[config.mk]
export PLATFORM = ihp-sg13g2
export DESIGN_NAME = icache_dm
export DESIGN_NICKNAME = d
export VERILOG_FILES = /design/src/rtl/icache_dm.sv
export SDC_FILE = /design/constraint.sdc
export NUM_CORES = 2
export LEC_CHECK = 0
export BUFFER_PORTS_ARGS = -buffer_cell sg13g2_buf_2
export CAP_MARGIN = 10
export CELL_PAD_IN_SITES_DETAIL_PLACEMENT = 0
export CELL_PAD_IN_SITES_GLOBAL_PLACEMENT = 1
export CORE_MARGIN = 25
export CORE_UTILIZATION = 56
export DETAILED_ROUTE_END_ITERATION = 16
export PLACE_DENSITY = 0.82
export REMOVE_ABC_BUFFERS = 1
export SLEW_MARGIN = 20
export SYNTH_ARGS = -nofsm -noshare
export SYNTH_HDL_FRONTEND = slang
export SYNTH_SLANG_ARGS = --single-unit
[constraint.sdc]
create_clock -name clk -period 2.5 [get_ports clk]
set_input_delay 0.5 -clock clk [delete_from_list [all_inputs] [get_ports clk]]
set_output_delay 0.5 -clock clk [all_outputs]
set_load 0.005 [all_outputs]
[src/rtl/icache_dm.sv]
// Direct-mapped instruction cache with whole-line refill over a req/ack word bus.
// One-cycle registered hit latency; stalls the fetch stream while a line is refilled.
module icache_dm #(
    parameter int          LINES = 16,
    parameter int          WORDS = 4,
    parameter logic [31:0] NOP   = 32'h0000_0013
) (
    input  logic        clk,
    input  logic        rst_n,
    input  logic [31:0] i_addr,
    input  logic        flush,
    output logic [31:0] ins,
    output logic        ins_valid,
    output logic        stall,
    output logic        mem_req,
    output logic [31:0] mem_addr,
    input  logic [31:0] mem_rdata,
    input  logic        mem_ack
);
    localparam int OW = $clog2(WORDS);
    localparam int IW = $clog2(LINES);
    localparam int TW = 32 - OW - IW;

    typedef enum logic [1:0] {IDLE, REFILL, RESP} state_t;

    state_t             state_q, state_d;
    logic [LINES-1:0]   valid_q, valid_d;
    logic [31:0]        ins_q, ins_d;
    logic               ins_valid_q, ins_valid_d;
    logic               stall_q, stall_d;
    logic [31:0]        miss_addr_q, miss_addr_d;
    logic [OW-1:0]      cnt_q, cnt_d;
    logic               fflag_q, fflag_d;
    logic               data_we, tag_we;

    logic [TW-1:0]      tag_mem  [LINES];
    logic [31:0]        data_mem [LINES*WORDS];

    logic [OW-1:0]      off, miss_off;
    logic [IW-1:0]      idx, miss_idx;
    logic [TW-1:0]      tag, miss_tag;
    logic               hit;

    assign off      = i_addr[OW-1:0];
    assign idx      = i_addr[OW +: IW];
    assign tag      = i_addr[31 -: TW];
    assign miss_off = miss_addr_q[OW-1:0];
    assign miss_idx = miss_addr_q[OW +: IW];
    assign miss_tag = miss_addr_q[31 -: TW];

    // A flush in the lookup cycle forces a miss.
    assign hit = valid_q[idx] && (tag_mem[idx] == tag) && !flush;

    always_comb begin
        state_d     = state_q;
        valid_d     = valid_q;
        ins_d       = ins_q;
        ins_valid_d = ins_valid_q;
        stall_d     = stall_q;
        miss_addr_d = miss_addr_q;
        cnt_d       = cnt_q;
        fflag_d     = fflag_q;
        data_we     = 1'b0;
        tag_we      = 1'b0;
        if (flush) valid_d = '0;
        unique case (state_q)
            IDLE: begin
                fflag_d = 1'b0;
                if (hit) begin
                    ins_d       = data_mem[{idx, off}];
                    ins_valid_d = 1'b1;
                end else begin
                    miss_addr_d = i_addr;
                    ins_d       = NOP;
                    ins_valid_d = 1'b0;
                    stall_d     = 1'b1;
                    cnt_d       = '0;
                    state_d     = REFILL;
                end
            end
            REFILL: begin
                if (flush) fflag_d = 1'b1;
                if (mem_ack) begin
                    data_we = 1'b1;
                    cnt_d   = cnt_q + OW'(1);
                    if (cnt_q == OW'(WORDS - 1)) begin
                        tag_we  = 1'b1;
                        if (!(fflag_q || flush)) valid_d[miss_idx] = 1'b1;
                        state_d = RESP;
                    end
                end
            end
            RESP: begin
                ins_d       = data_mem[{miss_idx, miss_off}];
                ins_valid_d = 1'b1;
                stall_d     = 1'b0;
                fflag_d     = 1'b0;
                state_d     = IDLE;
            end
            default: state_d = IDLE;
        endcase
    end

    always_ff @(posedge clk) begin
        if (!rst_n) begin
            state_q     <= IDLE;
            valid_q     <= '0;
            ins_q       <= NOP;
            ins_valid_q <= 1'b0;
            stall_q     <= 1'b0;
            miss_addr_q <= '0;
            cnt_q       <= '0;
            fflag_q     <= 1'b0;
        end else begin
            state_q     <= state_d;
            valid_q     <= valid_d;
            ins_q       <= ins_d;
            ins_valid_q <= ins_valid_d;
            stall_q     <= stall_d;
            miss_addr_q <= miss_addr_d;
            cnt_q       <= cnt_d;
            fflag_q     <= fflag_d;
        end
    end

    always_ff @(posedge clk) begin
        if (rst_n && data_we) data_mem[{miss_idx, cnt_q}] <= mem_rdata;
        if (rst_n && tag_we)  tag_mem[miss_idx] <= miss_tag;
    end

    assign ins       = ins_q;
    assign ins_valid = ins_valid_q;
    assign stall     = stall_q;
    assign mem_req   = (state_q == REFILL);
    assign mem_addr  = mem_req ? {miss_addr_q[31:OW], cnt_q} : 32'h0;

endmodule

==> impl_results.md <==
* Outcome: complete, but fails checks
* Failing checks: max-fanout violations, negative setup slack
* Slowest-stage cell, CP: nand4_1
* CP peak stage delay at 0.28 ns
* HP Class: in2reg
* Maximum clock insertion buffer count at 4
* Final period util at 102%
* Final hold violations at 0
* Initial antenna violation count at 7
* Fmax at 391 MHz
* Critical Path Fanout Max at 8
* Cell Pwr Density at 355 nW/um^2
* Leak pwr at 11200 nW
* GR Overflow Total at 0
* CTS buffer count at 401
* Skew-Pair Late Insertion Delay at 0.48 ns
* Total negative slack at -0.317 ns
* Max Slew Vio Count at 0
* Max cap viols at 0
* CP Capture Type: flop
* Routed WL at 581000 um
* Post-synthesis cell type count at 35
* Min cycle time layout at 2.56 ns
* Maximum VDD drop at 14.5 mV
* Mapped cell area at 243000 sq um
* Filler cells at 17900
* Largest net degree at the start of global routing at 17
* CTS sink cnt at 2557
* Reg area at 125000 sq um
* Clock transition at the registers of the reported paths at 0.02 ns
* Hold Slack at 0.240 ns
* Synth area leaders: dfrbpq_1 52%, mux4_1 22%, mux2_1 19%, buf_1 1.5%, buf_2 1.3%
* Via-to-Cell Ratio at 6.89
* Yosys reg bits at 2557
* Post-route ant nets at 0
* Die height at 708 um
* Layout cell share with drive strength beyond 1 at 9.99%
* Pre-antenna DRT Iters at 5
* Setup WS post-layout at -0.0600 ns
* Ports at 135
* Unrepaired setup endpoints after global routing: no
* Layout area overhead at 17.7%
* Horiz. Die Dim at 708 um
* Initial DRC count at 5169
* Number of max-fanout violations in the final report at 2
* Initial core utilization at 56.5%
* Multi-input gate area at 107000 sq um
* Synth Flop Type: dfrbpq_1
* Crit path arrival time at 2.89 ns
* Number of global-route vias before repair at 86400
* Design Power at 0.101 W
* Clk root buf: buf_16
* Cell mode on critical path: buf_2
* Drt wl/cell at 48.7 um
* Row count at 173
* Via count at 82100
* Clk_skew at 0.0185 ns
* Die area at 502000 sq um
* Final HPWL DP at 438000 um
* Worst Path Required at 2.83 ns
* Commonest cells in the netlist: 2607 x mux2_1, 2557 x dfrbpq_1, 1418 x mux4_1
* Yosys top cell by area: dfrbpq_1
* Gr usage total at 14.4%
* Crit Path Class: in2reg
* Ys Warns at 1
* Count leader, synth: mux2_1
* First-pass GRT wire length at 808000 um
* Worst-Margin Slew at 0.641 ns
* Gpl congestion at 0.503
* CP Launch Type: input pin
* DRC Markers at 0
* Placeable Area at 430000 sq um
* Yosys top cell area share at 51.6%
* H-tree depth at 6
* Final net count at 12000
* CTS tree: built
* Cells after Synth at 8249
* Slew headroom at 74.4%
* Number of setup violations in the final report at 11
* Post-synthesis sequential area ratio at 51.6%
* Mapped Avg Cell Area at 29.4 sq um
* Crit-path cells: buf_2 -> buf_2 -> buf_8 -> buf_2 -> mux4_1 -> mux2_1 -> xnor2_1 -> nand4_1 -> buf_4 -> a22oi_1 -> and3_2 -> a21oi_2 -> buf_8 -> buf_2 -> buf_8 -> o21ai_1
* # port buffers at 134
* Taps Inserted at 0
## cell type report
cell class	count	area share [%]
sequential	2557	43.8
multi-input combinational	4628	37.4
inverter	14	0.0279
clock buffer	402	6.37
antenna	7	0.0133
timing repair buffer	1754	5.88
tie	2557	6.49
## metal layers
metal   wire (um)  global-route usage, %
Metal2     299000                   34.0
Metal3     263000                   23.7
Metal5        439                 0.0153
Metal4      18800                  0.669
## through the flow
step | area [sq um] | worst slack, ns | util (%) | cells
2_1_floorplan | 251000 | -14.02 | - | 9756
3_3_place_gp | 267000 | -0.949 | 62.2 | 11500
3_5_place_dp | 267000 | -0.988 | 62.2 | 11500
4_1_cts | 286000 | 0.00514 | 66.4 | 11900
5_1_grt | 286000 | 0.0102 | 66.5 | 11900
6_report | 286000 | -0.0600 | 66.5 | 11900
## sequential cells by signal, indices dropped and copies added, names as in the netlist, 2 cells and up, named ones only
name and count:
data_mem 2048, cnt_q 2, ins 32, miss_addr_q 32
state_q 2, tag_mem 416, valid_q 16
## repair_timing
item                                    4_1_cts  5_1_grt
pin swaps                                     0        4
setup buffers                                 0        8
endpoints found under the setup margin       70       99
resized for setup                             3        7
hold buffers                                  0        0
## placed cells by master, fill, tap and decap left out, drive strengths merged, types with 2 or more instances in the layout
| cell type | netlist | routed |
|---|---|---|
| a221oi | 3 | 3 |
| or2 | 10 | 10 |
| a21o | 2 | 2 |
| and3 | 2 | 2 |
| nor2b | 44 | 44 |
| a21oi | 58 | 58 |
| buf | 1049 | 2156 |
| o21ai | 79 | 79 |
| nand3 | 11 | 11 |
| nor2 | 53 | 53 |
| tiehi | 1 | 2557 |
| nand2b | 14 | 14 |
| dfrbpq | 2557 | 2557 |
| inv | 14 | 14 |
| antennanp | 0 | 7 |
| mux2 | 2607 | 2607 |
| xor2 | 17 | 17 |
| nand2 | 134 | 134 |
| xnor2 | 22 | 22 |
| nor4 | 7 | 7 |
| and2 | 101 | 101 |
| mux4 | 1418 | 1418 |
| nand4 | 11 | 11 |
| nor3 | 6 | 6 |
| a22oi | 26 | 26 |
## worst paths after layout
path                                    endpoint  depth (start not counted)             from  slack, ns
worst min-delay path            data_mem[19][17]                          2    mem_rdata[17]       0.24
worst max-delay path                      ins[8]                         16        i_addr[4]      -0.06
worst max register to register            ins[8]                         13  tag_mem[15][11]       0.09
worst min register to register           ins[17]                          2          ins[17]       0.30
## worst max-delay path, delay by kind of cell
kind,cells,cell delay (ns)
XOR/XNOR,1,0.08
AND/OR/NAND/NOR,2,0.49
buffers and inverters,8,1.04
AO/OA/AOI/OAI,3,0.36
multiplexers,2,0.39
## report_power, final
part | switching (W) | internal (W) | total (W)
clock network | 0.0126 | 0.0234 | 0.0360
logic | 0.00308 | 0.00464 | 0.00772
registers | 0.000631 | 0.0570 | 0.0576
## cell families (layout without fill, tap and decap cells)
| group | Yosys count | after routing | share of synthesized area, % |
|---|---|---|---|
| other | 1 | 2564 | 0.00299 |
| buffers and inverters | 1063 | 2170 | 4.41 |
| and+or+nand+nor | 396 | 396 | 1.37 |
| DFF | 2557 | 2557 | 51.6 |
| muxes | 4025 | 4025 | 41.7 |
| AOI/OAI and AO/OA | 168 | 168 | 0.661 |
| xor gates and xnor gates | 39 | 39 | 0.233 |
Note: power is estimated with default switching activity, not from simulation.
